`config.mk`:
```
export PLATFORM = ihp-sg13g2
export DESIGN_NAME = btn_toggle_pulser
export DESIGN_NICKNAME = d
export VERILOG_FILES = /design/src/rtl/btn_pkg.sv /design/src/rtl/btn_toggle_pulser_sync_debounce.sv /design/src/rtl/btn_toggle_pulser.sv
export SDC_FILE = /design/constraint.sdc
export NUM_CORES = 1
export LEC_CHECK = 0
export BUFFER_PORTS_ARGS = -buffer_cell sg13g2_buf_2
export CAP_MARGIN = 20
export CORE_UTILIZATION = 57
export DETAILED_ROUTE_END_ITERATION = 6
export HOLD_SLACK_MARGIN = 0.06
export PLACE_DENSITY = 0.78
export SYNTH_ARGS = -nofsm -noshare
export SYNTH_HDL_FRONTEND = slang
export SYNTH_HIERARCHICAL = 1
export SYNTH_SLANG_ARGS = --single-unit
```
`constraint.sdc`:
```
create_clock -name clk -period 1.85 [get_ports clk]
set_input_delay 0.4625 -clock clk [delete_from_list [all_inputs] [get_ports clk]]
set_output_delay 0.4625 -clock clk [all_outputs]
set_load 0.01 [all_outputs]
```
`src/rtl/btn_pkg.sv`:
```
// btn_pkg: shared types and board timing constants for the
// pushbutton conditioning stage (state enum, 100 MHz defaults).
package btn_pkg;

  typedef enum logic [1:0] {
    RELEASED  = 2'd0,
    HELD_WAIT = 2'd1,
    REPEATING = 2'd2
  } btn_state_e;

  // Cycle counts at the 100 MHz board clock.
  localparam int unsigned DEBOUNCE_10MS = 1000000;
  localparam int unsigned REPEAT_500MS  = 50000000;
  localparam int unsigned REPEAT_100MS  = 10000000;

endpackage

```
`src/rtl/btn_toggle_pulser_sync_debounce.sv`:
```
// sync_debounce: pin synchroniser, polarity fix, debounce counter.
// Ports: clk, reset, btn_in (raw pin), level (1=pressed),
// change (high in the cycle before level flips at the next edge).
module sync_debounce
  import btn_pkg::*;
#(
  parameter int unsigned SYNC_STAGES     = 2,
  parameter int unsigned DEBOUNCE_CYCLES = DEBOUNCE_10MS,
  parameter bit          ACTIVE_LOW      = 1'b0
) (
  input  logic clk,
  input  logic reset,
  input  logic btn_in,
  output logic level,
  output logic change
);

  localparam int unsigned CW = $clog2(DEBOUNCE_CYCLES) + 1;
  localparam logic [CW-1:0] CNT_LAST = CW'(DEBOUNCE_CYCLES - 1);

  logic [SYNC_STAGES-1:0] sync_q;
  logic [CW-1:0]          cnt_q;
  logic [CW-1:0]          cnt_d;
  logic                   s;

  assign s = sync_q[SYNC_STAGES-1] ^ ACTIVE_LOW;

  // change is combinational so the top can register its
  // pulses on the same edge that level flips.
  always_comb begin
    cnt_d  = '0;
    change = 1'b0;
    if (s != level) begin
      if (cnt_q == CNT_LAST) begin
        change = 1'b1;
      end else begin
        cnt_d = cnt_q + 1'b1;
      end
    end
  end

  // Reset value of the raw flops is the idle pin level.
  always_ff @(posedge clk) begin
    if (reset) begin
      sync_q <= {SYNC_STAGES{ACTIVE_LOW}};
      cnt_q  <= '0;
      level  <= 1'b0;
    end else begin
      sync_q <= {sync_q[SYNC_STAGES-2:0], btn_in};
      cnt_q  <= cnt_d;
      if (change) begin
        level <= s;
      end
    end
  end

endmodule

```
`src/rtl/btn_toggle_pulser.sv`:
```
// btn_toggle_pulser: press/release pulses with optional auto-repeat.
// Ports: clk, reset, btn_in, btn_level, press_pulse, release_pulse, repeat_active.
module btn_toggle_pulser
  import btn_pkg::*;
#(
  parameter int unsigned SYNC_STAGES     = 2,
  parameter int unsigned DEBOUNCE_CYCLES = DEBOUNCE_10MS,
  parameter bit          ACTIVE_LOW      = 1'b0,
  parameter bit          REPEAT_EN       = 1'b0,
  parameter int unsigned REPEAT_DELAY    = 500000,
  parameter int unsigned REPEAT_PERIOD   = 100000
) (
  input  logic clk,
  input  logic reset,
  input  logic btn_in,
  output logic btn_level,
  output logic press_pulse,
  output logic release_pulse,
  output logic repeat_active
);

  localparam int unsigned RMAX =
    (REPEAT_DELAY > REPEAT_PERIOD) ? REPEAT_DELAY : REPEAT_PERIOD;
  localparam int unsigned RW = $clog2(RMAX) + 1;
  localparam logic [RW-1:0] DLY_LAST = RW'(REPEAT_DELAY - 1);
  localparam logic [RW-1:0] PER_LAST = RW'(REPEAT_PERIOD - 1);

  btn_state_e    state_q;
  btn_state_e    state_d;
  logic [RW-1:0] rcnt_q;
  logic [RW-1:0] rcnt_d;
  logic          change;
  logic          press_ev;
  logic          release_ev;
  logic          press_d;
  logic          release_d;

  sync_debounce #(
    .SYNC_STAGES    (SYNC_STAGES),
    .DEBOUNCE_CYCLES(DEBOUNCE_CYCLES),
    .ACTIVE_LOW     (ACTIVE_LOW)
  ) u_sync (
    .clk   (clk),
    .reset (reset),
    .btn_in(btn_in),
    .level (btn_level),
    .change(change)
  );

  assign press_ev   = change & ~btn_level;
  assign release_ev = change & btn_level;

  // Release is tested first so it wins over a repeat expiry.
  always_comb begin
    state_d   = state_q;
    rcnt_d    = rcnt_q;
    press_d   = 1'b0;
    release_d = 1'b0;
    case (state_q)
      RELEASED: begin
        if (press_ev) begin
          state_d = HELD_WAIT;
          rcnt_d  = '0;
          press_d = 1'b1;
        end
      end
      HELD_WAIT: begin
        if (release_ev) begin
          state_d   = RELEASED;
          rcnt_d    = '0;
          release_d = 1'b1;
        end else if (REPEAT_EN) begin
          if (rcnt_q == DLY_LAST) begin
            state_d = REPEATING;
            rcnt_d  = '0;
            press_d = 1'b1;
          end else begin
            rcnt_d = rcnt_q + 1'b1;
          end
        end
      end
      REPEATING: begin
        if (release_ev) begin
          state_d   = RELEASED;
          rcnt_d    = '0;
          release_d = 1'b1;
        end else if (rcnt_q == PER_LAST) begin
          rcnt_d  = '0;
          press_d = 1'b1;
        end else begin
          rcnt_d = rcnt_q + 1'b1;
        end
      end
      default: begin
        state_d = RELEASED;
        rcnt_d  = '0;
      end
    endcase
  end

  always_ff @(posedge clk) begin
    if (reset) begin
      state_q       <= RELEASED;
      rcnt_q        <= '0;
      press_pulse   <= 1'b0;
      release_pulse <= 1'b0;
    end else begin
      state_q       <= state_d;
      rcnt_q        <= rcnt_d;
      press_pulse   <= press_d;
      release_pulse <= release_d;
    end
  end

  assign repeat_active = (state_q == REPEATING);

endmodule

```
# Word level (Yosys, flattened, before mapping)
# Index checks and enable logic that the tools add are counted.
op_classes:
  n_addsub: 2
  eq_ne: 8
  muxes: 15
  bitwise: 5
  n_reduce_logical: 6
op_table:
  columns: ["cell", "n"]
  rows:
  - ["2-to-1 mux 20 bit", 4]
  - ["one-hot mux 20 bit (3 select lines)", 1]
  - ["adder 21 x 1 -> 21 bit, second input constant", 1]
  - ["== test 21 x 20 -> 1 bit, second input constant", 1]
  - ["adder 20 x 1 -> 20 bit, second input constant", 1]
  - ["== test 20 x 17 -> 1 bit, second input constant", 1]
  - ["2-to-1 mux 1 bit", 6]
  - ["2-to-1 mux 2 bit", 2]
  - ["!= test 2 bit, second input constant", 2]
  - ["one-hot mux 2 bit (2 select lines)", 1]
  - ["AND reduction 2 bit", 2]
  - ["OR reduction 2 bit", 2]
  - ["NOT 1 bit", 3]
  - ["OR reduction 3 bit", 1]
  - ["bitwise AND 1 bit", 2]
  - ["== test 2 x 1 -> 1 bit, second input constant", 1]
  - ["== test 2 bit, second input constant", 1]
  - ["logical NOT 2 bit", 1]
  - ["!= test 2 x 1 -> 1 bit, second input constant", 1]
  - ["one-hot mux 1 bit (2 select lines)", 1]
  - ["!= test 1 bit", 1]
word_totals:
  ff_bits: 48
  out_inout_bits: 4
  elab_cells: 43

# Logic depth before layout (Yosys ltp)
# Gate-level depths: netlist of run 1.
logic_depth:
  ltp_word: 6
  mapped_depth: 7
  ltp_nobuf: 6

# By module
# The synthesis of run 1 kept the hierarchy.
modules_own_cells:
  columns: ["mod", "instances", "cells_per_inst", "area_each_um2", "seq_area_each_um2"]
  rows:
  - ["sync_debounce", 1, 113, 2141.0, 1175.7]
  - ["btn_toggle_pulser", 1, 13, 250.4, 147.0]

# Least setup slack after synthesis of run 1
# OpenSTA, ideal clock, no wires.
synth_path:
  kind: "reg2reg"
  from: "register u_sync.cnt_q[1]"
  to: "register press_pulse"
  setup_ns: 0.136
  arrival_ns: 1.124
  required_ns: 1.714
  path_slack_ns: 0.591
  path_stages_with_launch: 7
  n_path_buf: 0
  path_cell_list: "dfrbpq_1 > and4_1 > nand4_1 > nor4_2 > nor2b_1 > inv_4 > nor4_2"
synth_between:
  elab_chain_cells: 6
synth_rtl:
  columns: ["element", "line_no", "text"]
  rows:
  - ["start, declared", "btn_toggle_pulser_sync_debounce.sv:22", "logic [CW-1:0] cnt_q;"]
  - ["start signal, assigned", "btn_toggle_pulser_sync_debounce.sv:50", "cnt_q <= cnt_d;"]
  - ["== test 21 x 20 -> 1 bit (*)", "btn_toggle_pulser_sync_debounce.sv:34", "if (cnt_q == CNT_LAST) begin"]
  - ["2-to-1 mux 1 bit (*)", "btn_toggle_pulser_sync_debounce.sv:34", null]
  - ["2-to-1 mux 1 bit (*)", "btn_toggle_pulser_sync_debounce.sv:33", "if (s != level) begin"]
  - ["via change", "btn_toggle_pulser.sv:32", "logic change;"]
  - ["bitwise AND 1 bit (on tied branches)", "btn_toggle_pulser.sv:51, btn_toggle_pulser.sv:50", null]
  - ["2-to-1 mux 1 bit (on tied branches)", "btn_toggle_pulser.sv:83, btn_toggle_pulser.sv:61", null]
  - ["one-hot mux 1 bit (2 select lines) (*)", "btn_toggle_pulser.sv:59", "case (state_q)"]
  - ["end signal, assigned", "btn_toggle_pulser.sv:110", "press_pulse <= press_d;"]
  - ["end, declared", "btn_toggle_pulser.sv:17", "output logic press_pulse,"]
# Mark *: on every way through the listed nets, which the timed path passes. The rest lies on a longest branch.
# A chain may end at the register's enable or synchronous reset.

# Worst setup path after layout of run 1
layout_path:
  from: "register u_sync.cnt_q[1]"
  to: "register u_sync.cnt_q[13]"
layout_between:
  elab_chain_cells: 2
layout_rtl:
  columns: ["element"]
  rows:
  - ["parallel branches: the longest is 2 deep, another holds adder 21 x 1 -> 21 bit"]
# Parallel ways; which one is timed is not known.

==> summary.md, run 1 <==
| Metric | Value |
|---|---|
| Critical path type | flop to flop |
| Area Overhead vs Synth | 9.94% |
| Port bufs | 5 |
| Setup_tns | 0 ps |
| CP Data Arrival Time | 1480 ps |
| FILL cells | 188 |
| Die footprint | 0.00995 mm^2 |
| Power Total | 0.967 mW |
| Min-delay worst type | flop to flop |
| DR vias | 844 |
| Hold path depth | 1 |
| CTS tree | built |
| Cell count after synthesis | 126 |
| Total grt overflow | 0 |
| Cts bufs inserted | 5 |
| Hold_ws | 277 ps |
| Most frequent cell after synthesis | dfrbpq_1 |
| First-pass GRT wire length | 5.06 mm |
| Area of the multi-input gates | around 960 um^2 |
| Register cell area after layout | 0.00132 mm^2 |
| Bufs on Longest Clock Path | 2 |
| Slew Limit Fails | 0 |
| Max-cap violations | 0 |
| Clock transition at path regs | 80 ps |
| Finished Layout Cells | 161 |
| #FFs+latches synth | 27 |
| Skew final | about 10 ps |
| Worst R2R Path Depth | 6 |
| PostCTS Resize Cnt | 0 |
| Wirelength, routed | 2.87 mm |
| GRT Total Usage | 0.0475 |
| Commonest cells post-synth | 27 x dfrbpq_1, 21 x nor2_1, 13 x xor2_1 |
| CTS H-Tree Depth | 2 |
| Hold Fails Final Rpt | 0 |
| Relative slew slack | 0.922 |
| Pwr dens | about 370 mW/mm^2 |
| # clock sinks | 27 |
| Latest clock arrival within the worst-skew pair | 200 ps |
| Worst EP required | 1930 ps |
| Post-synthesis cell area | 0.00239 mm^2 |
| Number of global-route vias before repair | 912 |
| Pins over their fanout limit | 0 |
| Syn_area_per_cell | 19.0 um^2 |
| Pin count of the biggest net entering global routing | 9 |
| Sequential share of the synthesized area | 0.553 |
| Yosys Warn Count | 4 |
| Period utilization | 0.755 |
| Share of cells above drive strength 1 | 0.112 |
| Yosys top cell area share | 0.553 |
| Top cells by area, synth | dfrbpq_1 55%, xor2_1 7.9%, nor2_1 6.4%, xnor2_1 4.9%, nand4_1 3.6% |
| Synth cell types | 26 |
| CP Launch Type | flop |
| Dominant synthesized flop cell | dfrbpq_1 |
| Yosys top cell by area | dfrbpq_1 |
| Antenna-violating nets left | 0 |
| Fin nets | approximately 170 |
| Die height | between 90 and 100 um |
| HPWL after DPL | 2.21 mm |
| CP endpoint kind | flop |
| Placeable Area | just under 0.004 mm^2 |
| Starting Density | 0.615 |
| Minimum clock period | approximately 1400 ps |
| Residual DRC | 0 |
| Hold_buf cts | 0 |
| Setup bufs post-CTS | 0 |
| # setup viols final | 0 |
| Crit Path Max Fanout | 8 |
| Initial antenna violation count | 0 |
| Top-Level Pins | 7 |
| N_diodes | 0 |
| Wire length per cell | 17.8 um |
| Root buffer cell | buf_2 |
| Inst Count DP | 155 |
| Starting DRT DRC Count | 75 |
| Lkg Pwr | 87.1 nW |
| Fmax | 716 MHz |
| Status | completed |
| # rows | 16 |
| Width of the die | about 100 um |
| DR vias/cell | 5.24 |
| VDD IR max | 3.68 mV |
| Final GP Congestion | around 0.45 |
| DRT Pass-1 Iters | 4 |
| TAP cells | 0 |
| Worst Tran Pin Value | 197 ps |
| RSZ-0062 raised after global routing | false |
## cell type report
class,count,area share
inverter,3,0.00828
clock buffer,5,0.0173
clock inverter,1,0.00207
tie,28,0.0773
sequential,27,0.503
multi-input combinational,89,0.366
timing repair buffer,8,0.0255
## report_power, final
group | internal (mW) | switching, mW | total [mW]
registers | 0.783 | 0.000959 | 0.784
logic | 0.00315 | 0.0110 | 0.0142
clock network | 0.0561 | 0.113 | 0.169
total | 0.842 | 0.125 | 0.967
## cells in the final DEF, fill, tap and decap left out, types with 5 or more instances in the layout
| cell | instances |
|---|---|
| nand4_1 | 8 |
| xnor2_1 | 8 |
| tiehi | 27 |
| dfrbpq_1 | 27 |
| nor2_1 | 21 |
| nor2b_1 | 5 |
| nand2_1 | 8 |
| nand3_1 | 6 |
| xor2_1 | 13 |
| buf_2 | 10 |
## metal layers
layer	wire, um	global-route usage
Metal5	0	0
Metal4	59	0.00200
Metal3	1030	0.0647
Metal2	1780	0.132
## cells by family (layout without fill, tap and decap cells)
kind of cell / Yosys count / in the layout / share of synthesized area
and+or+nand+nor: 67 / 67 / 0.268
DFF: 27 / 27 / 0.553
xor gates and xnor gates: 21 / 21 / 0.127
buffers and inverters: 7 / 17 / 0.0349
other: 3 / 28 / 0.00910
muxes: 1 / 1 / 0.00759
## flip-flops by register name (all words and copies together), names as in the netlist
register,cells
u_sync/cnt_q,21
u_sync/sync_q,2
press_pulse,1
release_pulse,1
state_q,1
u_sync/level,1
## critical path: stages (launching register included)
cell	delay (ps)
dfrbpq_1	240
and4_1	210
nand4_1	170
nor4_2	210
or2_1	170
buf_1	200
nor2_1	80
## worst paths after layout
path | from | to | slack, ps
hold reg to reg | u_sync/sync_q[0] | u_sync/sync_q[1] | 280
hold / removal | u_sync/sync_q[0] | u_sync/sync_q[1] | 280
setup / recovery | u_sync/cnt_q[1] | u_sync/cnt_q[13] | 450
setup reg to reg | u_sync/cnt_q[1] | u_sync/cnt_q[13] | 450
## through the flow
step | util | area [um^2] | setup WS [ps]
CTS | 0.676 | 2630 | 446
global placement | 0.663 | 2580 | 518
detailed placement | 0.663 | 2580 | 486
global route | 0.676 | 2630 | 291
finish | 0.676 | 2630 | 454
floorplan | - | 2570 | 591
Power figures use the tool's default switching activity.
==> run 2, diff against run 1 <==
ABC_AREA = 1   (was unset)
clock period = 1.3 ns   (was 1.85 ns; I/O delays follow)
==> run 2 against run 1 <==
  * The run now ends with negative setup slack unresolved
  * Design area grew 11%
  * Sequential power is 42% higher
  * First-iteration DRC count is 31% lower
  * Via count up 24%
  * Setup slack got worse by 680 ps
  * Largest power group unchanged
  * Highest routed layer unchanged
==> summary.md, run 2 <==
| Metric | Value |
|---|---|
| Status | finished with violations |
| Failing checks | negative setup slack |
| DR vias/cell | 4.88 (-6.9%) |
| Antenna-violating nets left | 0 (unchanged) |
| Largest register by flop count | u_sync/cnt_q |
| Compound-gate portion of the synthesized area | 0.0201 (+0.0201) |
| Syn_area_per_cell | 16.3 um^2 (-14%) |
| Hold_buf cts | 0 (unchanged) |
| CP Launch Type | flop |
| Top-Level Pins | 7 (unchanged) |
| Largest register FFs | 21 (unchanged) |
| Synth cell types | 22 (-15%) |
| CP Data Arrival Time | 1610 ps (+130 ps) |
| Top cells by area, synth | dfrbpq_1 59%, nor2_1 8.7%, nor3_1 6.4%, inv_1 5.1%, nor3_2 4.3% |
| Bufs on Longest Clock Path | 2 (unchanged) |
| # clock sinks | 27 (unchanged) |
| Port bufs | 5 (unchanged) |
| Width of the die | 98.0 um (-1.8%) |
| CTS tree | built |
| Hold Fails Final Rpt | 0 (unchanged) |
| Worst Tran Pin Value | 173 ps (-23.9 ps) |
| VDD IR max | 5.18 mV (+41%) |
| Placeable Area | 0.00377 mm^2 (-3.0%) |
| TAP cells | 0 (unchanged) |
| Die footprint | 0.00959 mm^2 (-3.6%) |
| Die height | 98.0 um (-1.8%) |
| Commonest non-fill, non-tap cells in the layout | 35 x buf_1, 27 x tiehi, 25 x dfrbpq_1, 25 x nor2_1, 17 x inv_1 |
| Clock transition at path regs | 80 ps (about the same) |
| Commonest cells post-synth | 27 x dfrbpq_1, 27 x nor2_1, 21 x inv_1, 16 x nor3_1, 10 x nand2_1 |
| Lkg Pwr | 70.2 nW (-19%) |
| Dominant synthesized flop cell | dfrbpq_1 |
| # rows | 16 (unchanged) |
| Latest clock arrival within the worst-skew pair | 210 ps (about the same) |
| Number of global-route vias before repair | 1005 (+10%) |
| DRT Pass-1 Iters | 4 (unchanged) |
| # setup viols final | 10 (+10) |
| XOR/XNOR Fraction of Synth Area | 0.00643 (-0.121) |
| #FFs+latches synth | 27 (unchanged) |
| Critical path type | flop to flop |
| Starting DRT DRC Count | 52 (-31%) |
| Final WS setup | -225 ps (-679 ps) |
| HPWL after DPL | 2.38 mm (+7.6%) |
| Place WS | -160 ps (-646 ps) |
| Root buffer cell | buf_2 |
| Fin nets | 216 (+31%) |
| N_diodes | 0 (unchanged) |
| Fmax | 656 MHz (-8.5%) |
| Total grt overflow | 0 (unchanged) |
| Starting Density | 0.599 (-0.0162) |
| GRT Total Usage | 0.0526 (+0.00509) |
| DR vias | 1044 (+24%) |
| Simple-Gate Fraction of Synth Area | 0.316 (+0.0486) |
| Area Overhead vs Synth | 29.1% |
| Min-delay worst type | input pin to flop |
| Relative slew slack | 0.931 (+0.00953) |
| CP endpoint kind | flop |
| Mux cell area share after synthesis | 0 (-0.00759) |
| Power Total | 1.41 mW (+45%) |
| Skew final | 9.13 ps (-0.771 ps) |
| Initial antenna violation count | 0 (unchanged) |
| Period utilization | 1.17 (+0.419) |
| Minimum clock period | 1530 ps (+129 ps) |
| Main combinational cell family by area after synthesis | simple AND/OR/NAND/NOR gates |
| Max-cap violations | 0 (unchanged) |
| RSZ-0062 raised after global routing | true |
| CTS H-Tree Depth | 2 (unchanged) |
| Wire length per cell | 15.7 um (-12%) |
| FILL cells | 147 (-22%) |
| Share of cells above drive strength 1 | 0.210 (+0.0985) |
| Sequential share of the synthesized area | 0.586 (+0.0324) |
| Final GP Congestion | 0.450 (about the same) |
| Slew Limit Fails | 0 (unchanged) |
| Regs by FF count | u_sync/cnt_q x21, u_sync/sync_q x2 |
| Yosys top cell area share | 0.586 (+0.0324) |
| Commonest non-fill, non-tap cell in the layout | buf_1 |
| Wirelength, routed | 3.35 mm (+17%) |
| Cell count after synthesis | 139 (+10%) |
| Pin count of the biggest net entering global routing | 9 (unchanged) |
| Crit Path Max Fanout | 2 (-6) |
| First-pass GRT wire length | 5.45 mm (+7.7%) |
| Pwr dens | 482 mW/mm^2 (+31%) |
| Yosys Warn Count | 4 (unchanged) |
| Pins over their fanout limit | 0 (unchanged) |
| Worst EP required | 1380 ps (-550 ps) |
| Cts bufs inserted | 5 (unchanged) |
| Yosys top cell by area | dfrbpq_1 |
| Post-synthesis cell area | 0.00226 mm^2 (-5.5%) |
| Residual DRC | 0 (unchanged) |
-- run 2: cell count changes in the layout (fill, tap and decap cells not counted), moves of 4 or more --
cell,delta
nand2_2,+5
xnor2_1,-7
nor2_1,+4
nand4_1,-6
inv_2,+5
nor3_2,+9
xor2_1,-13
buf_1,+32
inv_1,+14
nor3_1,+10
buf_2,+5
o21ai_1,+4
-- run 2: critical path: stages (launching register included) --
cell	delay (ps)
dfrbpq_2	210
nand2_2	60
nor3_2	80
nand4_1	160
buf_1	110
buf_1	70
buf_1	70
buf_1	60
buf_1	60
buf_1	70
buf_1	70
buf_1	60
buf_1	60
buf_2	80
nor2_2	50
nor2_1	40
nor3_2	80
-- run 2: path summary, 6_finish.rpt --
path,startpoint,slack [ps],end,cells past startpoint
setup / recovery,u_sync/cnt_q[1],-230,u_sync/cnt_q[8],16
setup reg to reg,u_sync/cnt_q[1],-230,u_sync/cnt_q[8],16
hold / removal,btn_in,270,u_sync/sync_q[0],2
hold reg to reg,u_sync/sync_q[0],270,u_sync/sync_q[1],1
-- run 2: cell families after synthesis --
group | Yosys count
AND/OR/NAND/NOR | 79
other | 3
XOR/XNOR | 1
buffers and inverters | 24
AO/OA/AOI/OAI | 5
flip-flops | 27
-- run 2: final cells by class --
class / count / area, um^2 / area share
inverters: 22 / 134 / 0.0460
tie cells: 28 / 203 / 0.0697
clock buffers: 7 / 59.9 / 0.0205
repair buffers: 44 / 354 / 0.121
flip-flops and latches: 27 / 1330 / 0.455
multi-input cells: 85 / 833 / 0.286
clock inverters: 1 / 5.44 / 0.00187
-- run 2: repair_timing --
item,in CTS,in global routing
setup endpoints to repair,11,25
gates resized for setup,5,15
gates cloned,0,0
pin swaps,2,2
setup buffers,3,35
-- run 2: per-layer routing --
layer	share of wire	global-route usage	routed length, um
Metal5	0	0	0
Metal4	0.033	0	111
Metal3	0.37	0.0703	1230
Metal2	0.60	0.151	2010
-- run 2: through the flow --
stage | std cells | util | TNS, ps | cell area [um^2] | hold WS [ps]
6_report | 214 | 0.773 | -1390 | 2920 | 268
5_1_grt | 214 | 0.773 | -3230 | 2920 | 230
4_1_cts | 199 | 0.730 | -765 | 2760 | 256
3_5_place_dp | 189 | 0.705 | -719 | 2660 | 259
3_3_place_gp | 189 | 0.705 | -505 | 2660 | 251
2_1_floorplan | 164 | - | -1110 | 2450 | 243
-- run 2: report_power, final --
part	total [mW]	internal [mW]	switching, mW
Sequential	1.11	1.11	0.000966
Clock	0.265	0.0969	0.168
Combinational	0.0263	0.00739	0.0188
Total	1.41	1.22	0.188
==> run 3, diff against run 2 <==
CORE_UTILIZATION = 55   (was 57)
PLACE_DENSITY = 0.76   (was 0.78)
==> run 3 against run 2 <==
  * The run still ends with negative setup slack unresolved
  * Worst hold slack improved by 2.3 ps
  * Sequential power is essentially flat
  * Via count rose by 1.4%
  * Routed wire length rose by 4.1%
  * Die area rose by 2.3%
  * Critical path depth shrank 4
  * Largest power group unchanged
==> summary.md, run 3 (same netlist as run 2, synthesis figures left out) <==
| Metric | Value |
|---|---|
| Failing checks | negative setup slack |
| Worst EP required | 1370 ps (about the same) |
| Reg2reg end | u_sync/cnt_q[16] |
| RSZ-0062 raised after global routing | true |
| Area Overhead vs Synth | 30.9% |
| Largest register FFs | 21 (unchanged) |
| Minimum clock period | 1630 ps (+99.9 ps) |
| Place WS | -157 ps (+2.41 ps) |
| Initial antenna violation count | 0 (unchanged) |
| CP endpoint kind | flop |
| CTS H-Tree Depth | 2 (unchanged) |
| RR Startpoint | u_sync/cnt_q[2] |
| Inst Count DP | 189 (unchanged) |
| Clock transition at path regs | 80 ps (about the same) |
| # clock sinks | 27 (unchanged) |
| Fmax | 615 MHz (-6.1%) |
| Residual DRC | 0 (unchanged) |
| Max-cap violations | 0 (unchanged) |
| Hold wc startpoint | btn_in |
| DRT Pass-1 Iters | 4 (unchanged) |
| Worst R2R Setup Slack | -330 ps (-100 ps) |
| Final core utilization | 0.772 (-0.000816) |
| Setup_tns | -2160 ps (-768 ps) |
| Crit-path max cell delay | 220 ps (about the same) |
| Antenna-violating nets left | 0 (unchanged) |
| Bufs on Longest Clock Path | 2 (unchanged) |
| Share of cells above drive strength 1 | 0.262 (+0.0514) |
| Wire length per cell | 16.3 um (+4.1%) |
| Critical path type | flop to flop |
| Width of the die | 99.1 um (+1.2%) |
| Latest clock arrival within the worst-skew pair | 200 ps (about the same) |
| Starting Density | 0.589 (-0.00907) |
| CP Data Arrival Time | 1700 ps (+90 ps) |
| Port bufs | 5 (unchanged) |
| Worst R2R Path Depth | 12 (-4) |
| Crit Path Max Fanout | 3 (+1) |
| Power Total | 1.40 mW (-0.20%) |
| Cell family with most CP delay | simple AND/OR/NAND/NOR gates |
| Relative slew slack | 0.927 (-0.00456) |
| VDD IR max | 2.58 mV (-50%) |
| Die footprint | 0.00982 mm^2 (+2.3%) |
| CP Launch Type | flop |
| Wirelength, routed | 3.49 mm (+4.1%) |
| # setup viols final | 11 (+1) |
| Starting DRT DRC Count | 77 (+48%) |
| Buf+Inv Stages, Crit Path | 3 (-7) |
| Fin nets | 216 (unchanged) |
| Placeable Area | 0.00383 mm^2 (+1.5%) |
| Final WS setup | -325 ps (-99.9 ps) |
| Hold EP | u_sync/sync_q[0] |
| GRT Total Usage | 0.0528 (+0.000203) |
| Placed inst area | 0.00265 mm^2 (-0.34%) |
| DR vias/cell | 4.95 (+1.4%) |
| Worst Tran Pin Value | 184 ps (+11.4 ps) |
| # rows | 16 (unchanged) |
| Skew final | 7.35 ps (-1.78 ps) |
| CTS tree | built |
| Total grt overflow | 0 (unchanged) |
| Root buffer cell | buf_2 |
| Hold_ws | 271 ps (+2.32 ps) |
| Status | finished with violations |
| HPWL after DPL | 2.21 mm (-7.3%) |
| Number of global-route vias before repair | 1031 (+2.6%) |
| Finished Layout Cells | 214 (unchanged) |
| Lkg Pwr | 70.1 nW (-0.26%) |
| Die height | 99.1 um (+1.2%) |
| Largest register by flop count | u_sync/cnt_q |
| DR vias | 1059 (+1.4%) |
| Min-delay worst type | input pin to flop |
| Slew Limit Fails | 0 (unchanged) |
| Pins over their fanout limit | 0 (unchanged) |
| Period utilization | 1.25 (+0.0768) |
| First-pass GRT wire length | 5.68 mm (+4.2%) |
| N_diodes | 0 (unchanged) |
| Commonest non-fill, non-tap cell in the layout | buf_1 |
| Commonest non-fill, non-tap cells in the layout | 31 x buf_1, 27 x tiehi, 24 x dfrbpq_1, 22 x nor2_1, 18 x buf_2 |
| TAP cells | 0 (unchanged) |
| Final GP Congestion | 0.449 (about the same) |
| Slowest CP cell | dfrbpq_2 |
| Pwr dens | 474 mW/mm^2 (-1.6%) |
| Hold Fails Final Rpt | 0 (unchanged) |
| Pin count of the biggest net entering global routing | 9 (unchanged) |
| Critical path cell sequence | inv_4, nor3_2, nand4_1, nor3_2, nand3_1, nor3_2, nand3_1, buf_1, nor2_2, buf_2, o21ai_1, nor2_1 |
| Design Area, Final | 0.00296 mm^2 (+1.4%) |
| Top-Level Pins | 7 (unchanged) |
| Hold path depth | 2 (unchanged) |
| Crit path top cell by count | nor3_2 |
| Cts bufs inserted | 5 (unchanged) |
| Regs by FF count | u_sync/cnt_q x21, u_sync/sync_q x2 |
run 3: worst max path at each step:
stage,start,endpoint,cells past startpoint
floorplan,u_sync/cnt_q[1],u_sync/cnt_q[20],11
global placement,u_sync/cnt_q[1],u_sync/cnt_q[17],11
detailed placement,u_sync/cnt_q[1],u_sync/cnt_q[20],11
CTS,u_sync/cnt_q[1],u_sync/cnt_q[20],11
global route,u_sync/cnt_q[2],u_sync/cnt_q[20],12
finish,u_sync/cnt_q[2],u_sync/cnt_q[16],12
run 3: final cells by class:
type	instances	area (um^2)
Sequential cell	27	1330
Fill cell	158	875
Timing Repair Buffer	44	367
Tie cell	28	203
Clock buffer	7	59.9
Inverter	22	138
Multi-Input combinational cell	85	856
Clock inverter	1	5.44
run 3: metal layers:
layer / vias to the layer above / wire (um) / part of all wire / track usage
Metal4: 0 / 82 / 0.024 / 0
Metal5: - / 0 / 0 / 0
Metal2: 462 / 2170 / 0.62 / 0.146
Metal3: 21 / 1230 / 0.35 / 0.0740
Metal1: 576 / - / - / -
run 3: repair_timing:
| item | in CTS | in global routing |
|---|---|---|
| endpoints found under the setup margin | 10 | 25 |
| pin swaps | 3 | 10 |
| setup buffers | 10 | 42 |
| hold buffers | 0 | 0 |
| resized for setup | 14 | 21 |
run 3: worst register-to-register path: cells and delay by family, from the launching register on:
kind / cells / stage delay (ps)
and+or+nand+nor: 8 / 980
buffers and inverters: 3 / 220
DFF: 1 / 220
AOI/OAI and AO/OA: 1 / 70
run 3: power by group:
part           total, mW  internal (mW)  switching (mW)
Clock              0.261         0.0968           0.164
Combinational     0.0266        0.00765          0.0189
Sequential          1.12           1.11        0.000980
